$ cat src/rtl/dump_pkg.sv
// dump_pkg: shared types and constants for the memory dumper.
//   dump_state_t   - controller state encoding
//   BYTES_PER_WORD - bytes emitted per memory word
//   HEADER_BYTES   - bytes in the word-count header
//   word_byte()    - selects byte idx of a word, idx 0 = most significant
package dump_pkg;

  typedef enum logic [2:0] {
    ST_IDLE      = 3'd0,
    ST_HEADER    = 3'd1,
    ST_READ_REQ  = 3'd2,
    ST_READ_WAIT = 3'd3,
    ST_SEND      = 3'd4,
    ST_DONE      = 3'd5
  } dump_state_t;

  localparam int unsigned BYTES_PER_WORD = 32'd4;
  localparam int unsigned HEADER_BYTES   = 32'd4;

  function automatic logic [7:0] word_byte(input logic [31:0] word, input logic [1:0] idx);
    logic [7:0] b;
    case (idx)
      2'd0:    b = word[31:24];
      2'd1:    b = word[23:16];
      2'd2:    b = word[15:8];
      2'd3:    b = word[7:0];
      default: b = 8'd0;
    endcase
    return b;
  endfunction

endpackage

$ cat src/rtl/memory_dumper_serializer.sv
// word_serializer: loads a 32-bit word and offers it as bytes, MSB first,
// over a valid/ready handshake. Byte and valid are registered and stay
// stable while ready is low.
//   clk, reset    - clock, asynchronous active-low reset
//   load, word    - load a new word (only issued while idle)
//   ready         - downstream accepts the offered byte this cycle
//   data, valid   - offered byte
//   last_accept   - final byte of the word is being accepted this cycle
module word_serializer
  import dump_pkg::*;
#(
  parameter int unsigned NUM_BYTES = BYTES_PER_WORD
) (
  input  logic        clk,
  input  logic        reset,
  input  logic        load,
  input  logic [31:0] word,
  input  logic        ready,
  output logic [7:0]  data,
  output logic        valid,
  output logic        last_accept
);

  localparam logic [1:0] LAST_IDX = 2'(NUM_BYTES - 32'd1);

  logic [31:0] word_r;
  logic [1:0]  idx_r;
  logic [7:0]  data_r;
  logic        valid_r;
  logic        accept_s;

  // Handshake decode for the currently offered byte.
  always_comb begin
    accept_s    = valid_r && ready;
    last_accept = accept_s && (idx_r == LAST_IDX);
  end

  // Byte sequencing: the next byte is pre-registered so data is a flop output.
  always_ff @(posedge clk or negedge reset) begin
    if (!reset) begin
      word_r  <= 32'd0;
      idx_r   <= 2'd0;
      data_r  <= 8'd0;
      valid_r <= 1'b0;
    end else if (load) begin
      word_r  <= word;
      idx_r   <= 2'd0;
      data_r  <= word_byte(word, 2'd0);
      valid_r <= 1'b1;
    end else if (accept_s) begin
      if (idx_r == LAST_IDX) begin
        idx_r   <= 2'd0;
        data_r  <= 8'd0;
        valid_r <= 1'b0;
      end else begin
        idx_r  <= idx_r + 2'd1;
        data_r <= word_byte(word_r, idx_r + 2'd1);
      end
    end else begin
      idx_r   <= idx_r;
      data_r  <= data_r;
      valid_r <= valid_r;
    end
  end

  assign data  = data_r;
  assign valid = valid_r;

endmodule

$ cat src/rtl/memory_dumper.sv
// memory_dumper: on start, reads word_count words from base_addr upward
// and streams them to a byte transmitter, optionally preceded by a
// 4-byte word-count header. All bytes are sent MSB first.
//   clk, reset                  - clock, asynchronous active-low reset
//   start, base_addr, word_count- dump request (accepted in IDLE only)
//   mem_out_addr/valid          - read request, held until mem_out_ready
//   mem_out_data/ready          - read data and one-cycle completion strobe
//   uart_in_data/valid/ready    - byte stream to transmitter
//   busy                        - dump in progress
//   done                        - one-cycle pulse after the last byte
module memory_dumper
  import dump_pkg::*;
#(
  parameter int HEADER_ENABLE = 1
) (
  input  logic        clk,
  input  logic        reset,
  input  logic        start,
  input  logic [31:0] base_addr,
  input  logic [31:0] word_count,
  output logic [31:0] mem_out_addr,
  output logic        mem_out_valid,
  input  logic [31:0] mem_out_data,
  input  logic        mem_out_ready,
  output logic [7:0]  uart_in_data,
  output logic        uart_in_valid,
  input  logic        uart_in_ready,
  output logic        busy,
  output logic        done
);

  dump_state_t state_r;
  logic [31:0] base_r;
  logic [31:0] count_r;
  logic [31:0] index_r;
  logic [31:0] index_next_s;
  logic [31:0] mem_addr_r;
  logic        mem_valid_r;
  logic        busy_r;
  logic        done_r;
  logic        ser_load_s;
  logic [31:0] ser_word_s;
  logic        ser_last_s;

  // Header and data words share one serializer, so the header is one word wide.
  word_serializer #(.NUM_BYTES(HEADER_BYTES)) u_ser (
    .clk         (clk),
    .reset       (reset),
    .load        (ser_load_s),
    .word        (ser_word_s),
    .ready       (uart_in_ready),
    .data        (uart_in_data),
    .valid       (uart_in_valid),
    .last_accept (ser_last_s)
  );

  // Serializer load: header word on accepted start, memory word on read completion.
  always_comb begin
    ser_load_s   = 1'b0;
    ser_word_s   = 32'd0;
    index_next_s = index_r + 32'd1;
    case (state_r)
      ST_IDLE: begin
        if (start && (HEADER_ENABLE != 0)) begin
          ser_load_s = 1'b1;
          ser_word_s = word_count;
        end else begin
          ser_load_s = 1'b0;
        end
      end
      ST_READ_REQ, ST_READ_WAIT: begin
        if (mem_out_ready) begin
          ser_load_s = 1'b1;
          ser_word_s = mem_out_data;
        end else begin
          ser_load_s = 1'b0;
        end
      end
      default: begin
        ser_load_s = 1'b0;
      end
    endcase
  end

  // Controller state, read request and status outputs.
  always_ff @(posedge clk or negedge reset) begin
    if (!reset) begin
      state_r     <= ST_IDLE;
      base_r      <= 32'd0;
      count_r     <= 32'd0;
      index_r     <= 32'd0;
      mem_addr_r  <= 32'd0;
      mem_valid_r <= 1'b0;
      busy_r      <= 1'b0;
      done_r      <= 1'b0;
    end else begin
      case (state_r)
        ST_IDLE: begin
          done_r <= 1'b0;
          if (start) begin
            base_r  <= base_addr;
            count_r <= word_count;
            index_r <= 32'd0;
            if (HEADER_ENABLE != 0) begin
              state_r <= ST_HEADER;
              busy_r  <= 1'b1;
            end else if (word_count == 32'd0) begin
              state_r <= ST_DONE;
              done_r  <= 1'b1;
            end else begin
              state_r     <= ST_READ_REQ;
              busy_r      <= 1'b1;
              mem_valid_r <= 1'b1;
              mem_addr_r  <= base_addr;
            end
          end
        end
        ST_HEADER: begin
          if (ser_last_s) begin
            if (count_r == 32'd0) begin
              state_r <= ST_DONE;
              busy_r  <= 1'b0;
              done_r  <= 1'b1;
            end else begin
              state_r     <= ST_READ_REQ;
              mem_valid_r <= 1'b1;
              mem_addr_r  <= base_r + index_r;
            end
          end
        end
        // A completion already in the request cycle is taken immediately.
        ST_READ_REQ: begin
          if (mem_out_ready) begin
            state_r     <= ST_SEND;
            mem_valid_r <= 1'b0;
          end else begin
            state_r <= ST_READ_WAIT;
          end
        end
        ST_READ_WAIT: begin
          if (mem_out_ready) begin
            state_r     <= ST_SEND;
            mem_valid_r <= 1'b0;
          end
        end
        ST_SEND: begin
          if (ser_last_s) begin
            index_r <= index_next_s;
            if (index_next_s == count_r) begin
              state_r <= ST_DONE;
              busy_r  <= 1'b0;
              done_r  <= 1'b1;
            end else begin
              state_r     <= ST_READ_REQ;
              mem_valid_r <= 1'b1;
              mem_addr_r  <= base_r + index_next_s;
            end
          end
        end
        ST_DONE: begin
          state_r <= ST_IDLE;
          busy_r  <= 1'b0;
          done_r  <= 1'b0;
        end
        default: begin
          state_r     <= ST_IDLE;
          mem_valid_r <= 1'b0;
          busy_r      <= 1'b0;
          done_r      <= 1'b0;
        end
      endcase
    end
  end

  assign mem_out_addr  = mem_addr_r;
  assign mem_out_valid = mem_valid_r;
  assign busy          = busy_r;
  assign done          = done_r;

endmodule
$ cat config.mk
export PLATFORM = asap7
export DESIGN_NAME = memory_dumper
export DESIGN_NICKNAME = d
export VERILOG_FILES = /design/src/rtl/dump_pkg.sv /design/src/rtl/memory_dumper_serializer.sv /design/src/rtl/memory_dumper.sv
export SDC_FILE = /design/constraint.sdc
export NUM_CORES = 1
export LEC_CHECK = 0
export BUFFER_PORTS_ARGS = -buffer_cell BUFx4_ASAP7_75t_R
export CORE_UTILIZATION = 55
export CORNER = BC
export DETAILED_ROUTE_END_ITERATION = 7
export PLACE_DENSITY = 0.79
export SLEW_MARGIN = 20
export SYNTH_ARGS = -nofsm -noshare
export SYNTH_HDL_FRONTEND = slang
export SYNTH_HIERARCHICAL = 1
export SYNTH_MINIMUM_KEEP_SIZE = 0
export SYNTH_SLANG_ARGS = --single-unit
$ cat constraint.sdc
# times in ps, capacitances in fF
create_clock -name clk -period 534 [get_ports clk]
set_input_delay 80.1 -clock clk [delete_from_list [all_inputs] [get_ports clk]]
set_output_delay 80.1 -clock clk [all_outputs]
set_load 5 [all_outputs]
* Word-level counts from Yosys, hierarchy flattened
Index checks and enable logic that the tools add are counted.
** Storage, ports and cells
- Bits in registers :: 177
- Word-level logic and storage cells :: 105
** Cells by class
- Add/sub/neg operators :: 4
- Equal/unequal tests :: 19
- Mux-type cells :: 49
- Bitwise operators :: 2
- Reductions and logical operators :: 19
** Operator list (number)
- 2-to-1 mux 32 bit :: 8
- one-hot mux 32 bit (2 select lines) :: 3
- adder 32 bit :: 2
- adder 32 x 1 -> 32 bit (second input constant) :: 1
- == test 32 bit :: 1
- zero test 32 bit :: 1
- one-hot mux 8 bit (4 select lines) :: 1
- 2-to-1 mux 8 bit :: 3
- 2-to-1 mux 3 bit :: 7
- 2-to-1 mux 1 bit :: 19
- inequality test 2 bit (second input constant) :: 8
- one-hot mux 3 bit (5 select lines) :: 1
- AND reduction 6 bit :: 2
- AND reduction 5 bit :: 2
- one-hot mux 1 bit (4 select lines) :: 2
- nonzero test 2 bit :: 4
- == test 2 bit (second input constant) :: 3
- == test 3 x 2 -> 1 bit (second input constant) :: 2
- == test 3 bit (second input constant) :: 2
- 2-to-1 mux 2 bit :: 3
- AND reduction 2 bit :: 2
- AND reduction 4 bit :: 1
- OR reduction 2 bit :: 2
- == test 3 x 1 -> 1 bit (second input constant) :: 1
- 10 further kinds :: 12

* Depth between registers and ports, before layout
Gate-level depths: netlist (run 1).
- Depth in word-level cells :: 6
- Gate-level depth with buffers :: 17

* Modules after synthesis
Netlist (run 1), hierarchy kept.
** Modules (own cells, without submodules)
- memory_dumper :: instances 1, cells each 1197, area each 158.820 µm²
- word_serializer :: instances 1, cells each 181, area each 25.880 µm²

* Worst setup path before layout (run 1)
Ideal clock, no wire load.
- Kind :: register to register
- Start point :: reg index_r[17]
- End point :: reg mem_addr_r[0] (netlist: mem_out_addr[0])
- Library setup time :: 14.7 ps
- Data arrival time :: 397.0 ps
- Setup slack :: 122.3 ps
- Cell stages (with the launch flop) :: 15
- Clock period less this slack :: 411.7 ps
- Path through :: DFFASRHQNx1 > BUFx6f > OR4x2 > OR4x1 > OR4x1 > OR4x1 > XNOR2x1 > XOR2x2 > OR5x1 > OR5x1 > AO22x2 > NAND3x1 > BUFx6f > BUFx3 > OA21x2
** Between the ends
- Longest elaborated chain between the ends :: 4
** Ends and longest elaborated chain
- start: declaration :: line memory_dumper.sv:35 : logic [31:0] index_r;
- start signal: assignment :: line memory_dumper.sv:148 : index_r <= index_next_s;
- adder 32 x 1 -> 32 bit :: line memory_dumper.sv:61 : index_next_s = index_r + 32'd1;
- == test 32 bit :: line memory_dumper.sv:149 : if (index_next_s == count_r) begin
- inequality test 2 bit (no line)
- AND reduction 5 bit (no line)
- end signal: assignment :: line memory_dumper.sv:114 : mem_addr_r <= base_addr;
- end signal: assignment :: line memory_dumper.sv:127 : mem_addr_r <= base_r + index_r;
- end signal: assignment :: line memory_dumper.sv:156 : mem_addr_r <= base_r + index_next_s;
- end: declaration :: line memory_dumper.sv:37 : logic [31:0] mem_addr_r;
Every way passes these cells.
A chain may end at the register's enable or synchronous reset.

* Worst setup path after layout (run 1)
- Start point :: reg index_r[6]
- End point :: reg mem_addr_r[31] (netlist: mem_out_addr[31])
** Between the ends
- Longest elaborated chain between the ends :: 5
** Ends and longest elaborated chain
- adder 32 x 1 -> 32 bit :: line memory_dumper.sv:61
- adder 32 bit :: line memory_dumper.sv:156
- 2-to-1 mux 32 bit :: line memory_dumper.sv:149
- 2-to-1 mux 32 bit :: line memory_dumper.sv:147 : if (ser_last_s) begin
- one-hot mux 32 bit (2 select lines) :: line memory_dumper.sv:97 : case (state_r)
Parallel ways exist; a longest one is shown, timed or not. The select of a mux whose other input is x is not followed.

==> flow_summary.ini, run 1 <==
[logic_synthesis]
synthTopCellsByArea = DFFASRHQNx1 35%, AO21x1 8.6%, XNOR2x2 7.5%, NOR2x1 6.7%, OA21x2 3.8%
ys_async_sr_fraction_pct = 100
yosysWarnings = 33
post_synth_num_cell_types = 50
ys_ff_latch = 169
yosysSeqAreaShare_pct = 34.7
synth.most_common_cell = AO21x1
synthTopCellsByCount = 182 x AO21x1, 169 x DFFASRHQNx1, 141 x NOR2x1
synth_area_per_cell_um2 = 0.134
synth_flop_cell = DFFASRHQNx1
syn_area_um2 = 185
synthCells = 1378
yosysTopAreaCellShare_pct = 34.7
yosysTopAreaCell = DFFASRHQNx1

[routing]
antenna_left = 0
first_pass_iters = 4
drc_errors = 0
totalWireLength_um = 3960
drt_iter0_drc = 423
post_drt_wl_per_cell_um = 2.22
num_vias = 13700
avgViaCountPerCell = 7.66

[sta]
period_needed_ps = 489
grt_setup_unrepaired = no
tightest_slew_ps = 189
finalClockSkew_ps = 5.94
timing.final.ws_setup_ps = 45.3
post-route-period-util_pct = 91.5
final-setup-viol-count = 0
drv_slew = 0
hold_violations = 0
tns_ps = 0
clock.fmax_mhz = 2050
slew_headroom_pct = 41.1

[outcome]
status = finished, final reports clean

[clock_tree]
clockRootBuffer = BUFx4
cts_resized = 0
clkLatencyLatePin_ps = 67
cts_buffers = 17
tritoncts = built
cts_setup_buffers = 0
cts_hold_buf = 0
clock-sinks = 169
path_clk_slew_ps = 14
clockBufferDepth = 2
cts_max_level = 4

[grt]
grt_max_degree = 67
overflow = 0
grt_pass1_wl_um = 6240
grt_pass1_vias = 12400
grt_util_all_layers_pct = 11.7

[finish]
regArea_um2 = 64.1
nets = 1738
fillers = 1717
syn_to_final_growth_pct = 14.9
final_util_pct = 64.3
post_route_cells_drive_above_1_share_pct = 32.7
antenna_cells = 0
multi_input_area_um2 = 108

[die]
die_y_um = 20.3
core.rowCount = 67
initial_core_util_pct = 55.9
die_w_um = 20.3
io-pin-count = 145
die_area_um2 = 413
core-area_um2 = 330

[worst_setup_path]
path_max_fanout = 30
critPathMostFrequentCell = OR4x1
critPathSlowestCell = DFFASRHQNx1
startpoint = index_r[6]$_DFFE_PN0P_
critPathLaunchType = flip-flop
crit_arrival_ps = 539
end_kind = flip-flop
rr_startpoint = index_r[6]$_DFFE_PN0P_
critPathRequiredTime_ps = 584
timing.rr.end = mem_out_addr[31]$_DFFE_PN0P_
max_stage_delay_ps = 73
crit_type = flip-flop to flip-flop
r2r_setup_slack_ps = 45
reg2reg_depth = 12
cp.depth = 12
crit_path_cell_trace = OR4x1 > OR2x2 > OR4x1 > OR4x1 > XNOR2x1 > XOR2x2 > OR5x1 > OR5x1 > AO22x2 > NAND3x2 > BUFx3 > OA21x2
crit_family = simple AND/OR/NAND/NOR gates
crit_buf_inv = 1

[place]
dp_slack_ps = 55.9
port_buffers = 144
gp_congestion = 0.571
dp_hpwl_um = 3000

[power]
peakVddDrop_mv = 4.37
p_per_area_nw_per_um2 = 13600
p_leak_nw = 119

[job]
cap_viol_max_count = 0

[worst_hold_path]
hold_class = primary input to async pin
how the worst max path moves through the flow:
stage                                         endpoint
after floorplan            mem_out_addr[0]$_DFFE_PN0P_
after global placement    mem_out_addr[31]$_DFFE_PN0P_
after detailed placement  mem_out_addr[31]$_DFFE_PN0P_
after CTS                 mem_out_addr[31]$_DFFE_PN0P_
after global routing      mem_out_addr[31]$_DFFE_PN0P_
final                     mem_out_addr[31]$_DFFE_PN0P_
per-layer routing:
layer	track usage [%]	wire, um	up-vias
M1	-	-	5106
M3	24.2	2020	888
M4	2.97	413	90
M7	0	0	-
M5	2.31	84	0
M6	0	0	0
M2	27.4	1450	7574
cells by family after synthesis:
family / Yosys count / share of synthesized area, %
flip-flops: 169 / 34.7
other: 2 / 0.0474
AND/OR/NAND/NOR: 463 / 23.2
adder cells (fa/ha/maj): 19 / 1.39
AO/OA/AOI/OAI: 399 / 23.4
XOR/XNOR: 120 / 10.4
buffers and inverters: 206 / 6.88
sequential cells by signal (all words and copies together), names as in the netlist:
name,count
mem_out_addr,32
count_r,32
u_ser/word_r,24
base_r,32
busy,1
done,1
u_ser/idx_r,2
u_ser/data,8
index_r,32
state_r,3
u_ser/valid,1
mem_out_valid,1
cells in the final DEF (no fill, tap or decap), types with 3 or more instances in the layout:
cell / n
AOI22x1: 4
AO32x1: 11
TIEHIx1: 169
AND4x1: 15
NOR3x1: 8
OR5x1: 13
OA211x2: 14
AO221x2: 3
BUFx10: 16
AO22x1: 36
DFFASRHQNx1: 169
NOR2x1: 141
AOI21x1: 8
XNOR2x2: 86
OAI22x1: 7
AND2x2: 54
BUFx4: 145
OA31x2: 6
AND5x1: 8
AO221x1: 11
BUFx3: 19
OR3x1: 57
OR4x1: 37
OA221x2: 3
AOI211x1: 3
INVx1: 113
AO21x1: 182
OAI21x1: 32
OR2x2: 42
AND3x1: 29
MAJx2: 18
CKINVDCx6p67: 6
XOR2x2: 33
NAND2x1: 53
OA21x2: 68
per-stage QoR:
stage	cell area [um2]	std cells	hold slack, ps	power [mW]
global route	212	1783	19.1	2.99
detailed placement	205	1751	44.5	2.45
finish	212	1783	19.7	2.90
global placement	205	1751	43.5	2.44
floorplan	192	1545	40.9	2.23
CTS	212	1783	21.1	2.89
report_power, final:
group / switching [mW] / internal, mW
logic: 0.738 / 0.805
clock network: 0.224 / 0.216
registers: 0.231 / 0.682
area by class of cell:
cell class,count,area share (%)
clock buffers,18,1.70
clock inverters,14,1.76
inverters,115,2.38
multi-input cells,1001,50.9
flip-flops and latches,169,30.2
well taps,134,1.84
tie cells,169,3.48
repair buffers,163,7.71
(Power assumes the default switching activity.)
==> run 2, diff against run 1 <==
- ABC_AREA: default -> 1
- PLACE_DENSITY: 0.79 -> 0.78
- SKIP_CTS_REPAIR_TIMING: default -> 1
==> flow_summary.ini, run 2 <==
[outcome]
status = finished, final reports clean

[clock_tree]
clkLatencyLatePin_ps = 65
clock-sinks = 169
cts_max_level = 4
path_clk_slew_ps = 13
clockRootBuffer = BUFx4
tritoncts = built
clockBufferDepth = 2
cts_buffers = 17

[worst_setup_path]
crit_type = flip-flop to flip-flop
path_max_fanout = 35
critPathRequiredTime_ps = 582
end_kind = flip-flop
crit_arrival_ps = 488
critPathLaunchType = flip-flop

[sta]
drv_slew = 0
clock.fmax_mhz = 2270
hold_ws_ps = 21.0
finalClockSkew_ps = 4.37
hold_violations = 0
tns_ps = 0
tightest_slew_ps = 182
post-route-period-util_pct = 82.5
slew_headroom_pct = 43.0
final-setup-viol-count = 0
grt_setup_unrepaired = no
period_needed_ps = 441

[grt]
grt_pass1_wl_um = 6740
grt_pass1_vias = 13200
grt_max_degree = 73
grt_util_all_layers_pct = 11.5
overflow = 0

[routing]
totalWireLength_um = 4210
post_drt_wl_per_cell_um = 2.02
m3_length_um = 2100
drt_iter0_drc = 246
drc_errors = 0
antenna_left = 0
avgViaCountPerCell = 6.90
wl_m2_um = 1620
top_layer = M5
num_vias = 14400
wl_m4_um = 409
first_pass_iters = 4

[die]
die_y_um = 21.2
die_area_um2 = 450
core.rowCount = 70
initial_core_util_pct = 56.1
core-area_um2 = 362
io-pin-count = 145
die_w_um = 21.2

[logic_synthesis]
yosysTopAreaCell = DFFASRHQNx1
synth.most_common_cell = INVx1
synth_fa_ha_area_share_pct = 0.100
syn_area_um2 = 203
synth_comb_area_leader = simple AND/OR/NAND/NOR gates
ys_async_sr_fraction_pct = 100
post_synth_num_cell_types = 33
yosysWarnings = 33
synth-simple-area-share_pct = 30.7
yosysSeqAreaShare_pct = 31.5
yosysTopAreaCellShare_pct = 31.5
ys_ff_latch = 169
synth_area_per_cell_um2 = 0.123
synth_flop_cell = DFFASRHQNx1
synthCells = 1655
synthTopCellsByCount = 245 x INVx1, 223 x NOR2x1, 221 x NAND2x1
synth_compound_area_share_pct = 21.3
synthTopCellsByArea = DFFASRHQNx1 32%, NOR2x1 9.6%, NAND2x1 9.5%, OAI21x1 8.3%, XOR2x2 7.7%
synth-xor-area-share_pct = 8.14

[place]
dp_hpwl_um = 3450
gp_congestion = 0.593
port_buffers = 144

[finish]
nets = 2037
syn_to_final_growth_pct = 13.2
post_route_cells_drive_above_1_share_pct = 18.6
antenna_cells = 0
final_cell_mix = 245 x INVx1, 223 x NOR2x1, 221 x NAND2x1
final_common_cell = INVx1

[job]
cap_viol_max_count = 0

[power]
finalPower_mw = 3.18
p_per_area_nw_per_um2 = 13800
peakVddDrop_mv = 4.21
p_leak_nw = 127

[worst_hold_path]
hold_class = primary input to async pin
## run 2: changes by cell type after synthesis, sizes merged, moves of 66 or more
cell   delta
NAND2   +174
OAI21   +113
INV     +139
AOI21    +83
XNOR2    -83
XOR2     +66
NOR2     +88
## run 2: cell families (layout without fill, tap and decap cells)
group / count (synthesis) / in the layout
compound gates: 412 / 412
fa+ha+maj: 1 / 1
simple gates: 651 / 651
xor+xnor: 103 / 103
flops: 169 / 169
buf+inv: 317 / 442
other cells: 2 / 169
## run 2: power breakdown
| group | internal [mW] | switching, mW |
|---|---|---|
| clock | 0.208 | 0.189 |
| sequential | 0.670 | 0.175 |
| combinational | 0.823 | 1.12 |
| total | 1.70 | 1.48 |
## run 2: area by class of cell
class,instances,area [um2]
Sequential cell,169,64.1
Clock buffer,21,3.82
Multi-Input combinational cell,1167,122
Fill cell,1956,132
Tie cell,169,7.39
Clock inverter,10,0.831
Timing Repair Buffer,157,16.1
Tap cell,140,4.08
Inverter,254,11.3
## run 2: worst paths after layout
kind                                                 to                    from  slack, ps  cells after the start
max reg2reg                mem_out_addr[26]$_DFFE_PN0P_  state_r[0]$_DFFE_PN0P_         93                     15
max in group asynchronous        count_r[9]$_DFFE_PN0P_                   reset        383                      2
max                        mem_out_addr[26]$_DFFE_PN0P_  state_r[0]$_DFFE_PN0P_         93                     15
min in group clk                  base_r[6]$_DFFE_PN0P_            base_addr[6]         33                      2
min                        mem_out_addr[30]$_DFFE_PN0P_                   reset         21                      1
min reg2reg                            busy$_DFFE_PN0P_        busy$_DFFE_PN0P_         39                      1
## run 2: routing by layer
metal,vias up,GRT usage [%]
M6,0,0
M4,82,2.57
M5,0,2.22
M1,5634,-
M7,-,0
M2,7887,27.8
M3,798,23.7
## run 2: critical path, cell delays in order, from the launching register on
cell and delay [ps]:
DFFASRHQNx1 53, NAND2x1 20, NOR2x2 42, INVx2 37, BUFx6f 30, NAND2x1 36, OAI21x1 21, XOR2x2 34
NOR2x1 16, NAND2x1 23, INVx1 16, NAND2x1 14, NOR2x1 11, NOR2x1 9, XOR2x2 20, OAI21x1 8
## run 2: stage by stage
step | instance area (um2) | std cells | util, % | worst slack, ps
floorplan | 210 | 1822 | - | 196
global placement | 225 | 2056 | 62.2 | 122
detailed placement | 225 | 2056 | 62.2 | 116
CTS | 230 | 2087 | 63.4 | 108
global route | 230 | 2087 | 63.4 | 85.4
finish | 230 | 2087 | 63.4 | 93.4
==> run 3, diff against run 2 <==
- ABC_AREA: 1 -> 0
- PLACE_DENSITY: 0.78 -> 0.79
- clock period: 534 -> 460 ps (I/O delays scaled with it)
==> flow_summary.ini, run 3 (synthesized netlist as in run 1, its figures left out) <==
[die]
core-area_um2 = 330
initial_core_util_pct = 55.9
die_y_um = 20.3
core.rowCount = 67
io-pin-count = 145
die_area_um2 = 413
die_w_um = 20.3

[grt]
use_m3_pct = 24.8
grt_util_all_layers_pct = 11.9
grt_use_m2_pct = 27.9
grt.busiest_layer = M2
grt_max_degree = 103
grt_pass1_wl_um = 6340
use_m4_pct = 2.82
overflow = 0
grt_pass1_vias = 12500

[clock_tree]
clkLatencyLatePin_ps = 66
cts_buffers = 17
tritoncts = built
clockBufferDepth = 2
clockRootBuffer = BUFx4
path_clk_slew_ps = 14
clock-sinks = 169
cts_max_level = 4

[place]
placed_area_um2 = 208
gp_congestion = 0.572
post-place-cells = 1783
dp_slack_ps = 31.1
port_buffers = 144
dp_hpwl_um = 3070

[finish]
multi_input_area_um2 = 108
fillers = 1743
nets = 1771
syn_to_final_growth_pct = 16.6
fin_area_um2 = 215
final_util_pct = 65.2
final_common_cell = AO21x1
regArea_um2 = 64.1
post_route_cells_drive_above_1_share_pct = 34.0
antenna_cells = 0
stdcell_count = 1816
final_cell_mix = 182 x AO21x1, 169 x DFFASRHQNx1, 169 x TIEHIx1

[routing]
post_drt_wl_per_cell_um = 2.21
avgViaCountPerCell = 7.63
drc_errors = 0
first_pass_iters = 4
num_vias = 13900
totalWireLength_um = 4010
drt_iter0_drc = 359
antenna_left = 0

[sta]
post-route-period-util_pct = 95.1
finalClockSkew_ps = 5.01
final-setup-viol-count = 0
slew_headroom_pct = 50.9
timing.final.ws_setup_ps = 22.4
drv_slew = 0
hold_violations = 0
period_needed_ps = 438
hold_ws_ps = 14.5
tns_ps = 0
clock.fmax_mhz = 2290
tightest_slew_ps = 157
grt_setup_unrepaired = no

[worst_setup_path]
end_kind = flip-flop
critPathLaunchType = flip-flop
crit_arrival_ps = 488
crit_type = flip-flop to flip-flop
critPathRequiredTime_ps = 511
path_max_fanout = 21

[power]
peakVddDrop_mv = 5.17
finalPower_mw = 3.36
p_leak_nw = 124
p_per_area_nw_per_um2 = 15600

[outcome]
status = finished, final reports clean

[job]
cap_viol_max_count = 0

[worst_hold_path]
hold_class = primary input to async pin
## run 3: cell types whose count changed in the layout (fill, tap and decap cells not counted), sizes merged, moves of 66 or more
cell,before,now
NAND2,227,53
INV,264,119
OAI21,145,32
NOR2,229,141
AOI21,91,8
XNOR2,4,87
XOR2,99,33
## run 3: layout make-up
| cell class | count | area share (%) |
|---|---|---|
| multi-input combinational | 1001 | 50.2 |
| sequential | 169 | 29.7 |
| timing repair buffer | 196 | 9.10 |
| tie | 169 | 3.43 |
| inverter | 115 | 2.35 |
| tap | 134 | 1.81 |
| clock inverter | 14 | 1.73 |
| clock buffer | 18 | 1.64 |
## run 3: power breakdown
part | total (mW) | internal [mW] | switching, mW
sequential | 1.04 | 0.791 | 0.246
clock | 0.508 | 0.246 | 0.263
combinational | 1.82 | 0.944 | 0.875
## run 3: routing by layer
layer,routed length [um],vias to the layer above,share of wire [%]
M5,82,0,2.0
M7,0,-,0
M6,0,0,0
M3,2040,901,51
M1,-,5174,-
M4,419,78,10
M2,1470,7708,37
## run 3: path summary, 6_finish.rpt
check,start,endpoint,slack [ps],depth (start not counted)
worst min-delay path,reset,busy$_DFFE_PN0P_,15,1
worst max-delay path,index_r[24]$_DFFE_PN0P_,mem_out_addr[29]$_DFFE_PN0P_,22,12
min in group clk,base_addr[0],base_r[0]$_DFFE_PN0P_,20,2
worst min register to register,u_ser/valid$_DFFE_PN0P_,u_ser/valid$_DFFE_PN0P_,43,1
worst max register to register,index_r[24]$_DFFE_PN0P_,mem_out_addr[29]$_DFFE_PN0P_,22,12
max in group asynchronous,reset,base_r[29]$_DFFE_PN0P_,357,2
## run 3: critical path, cell delays in order (launching register included)
cell	delay (ps)
DFFASRHQNx1	54
OR4x1	38
OR4x1	28
OR4x1	35
OR4x1	39
XNOR2x1	23
XOR2x2	21
OR5x1	32
OR5x1	38
AO22x2	27
NAND3x2	19
BUFx3	34
OA21x2	24
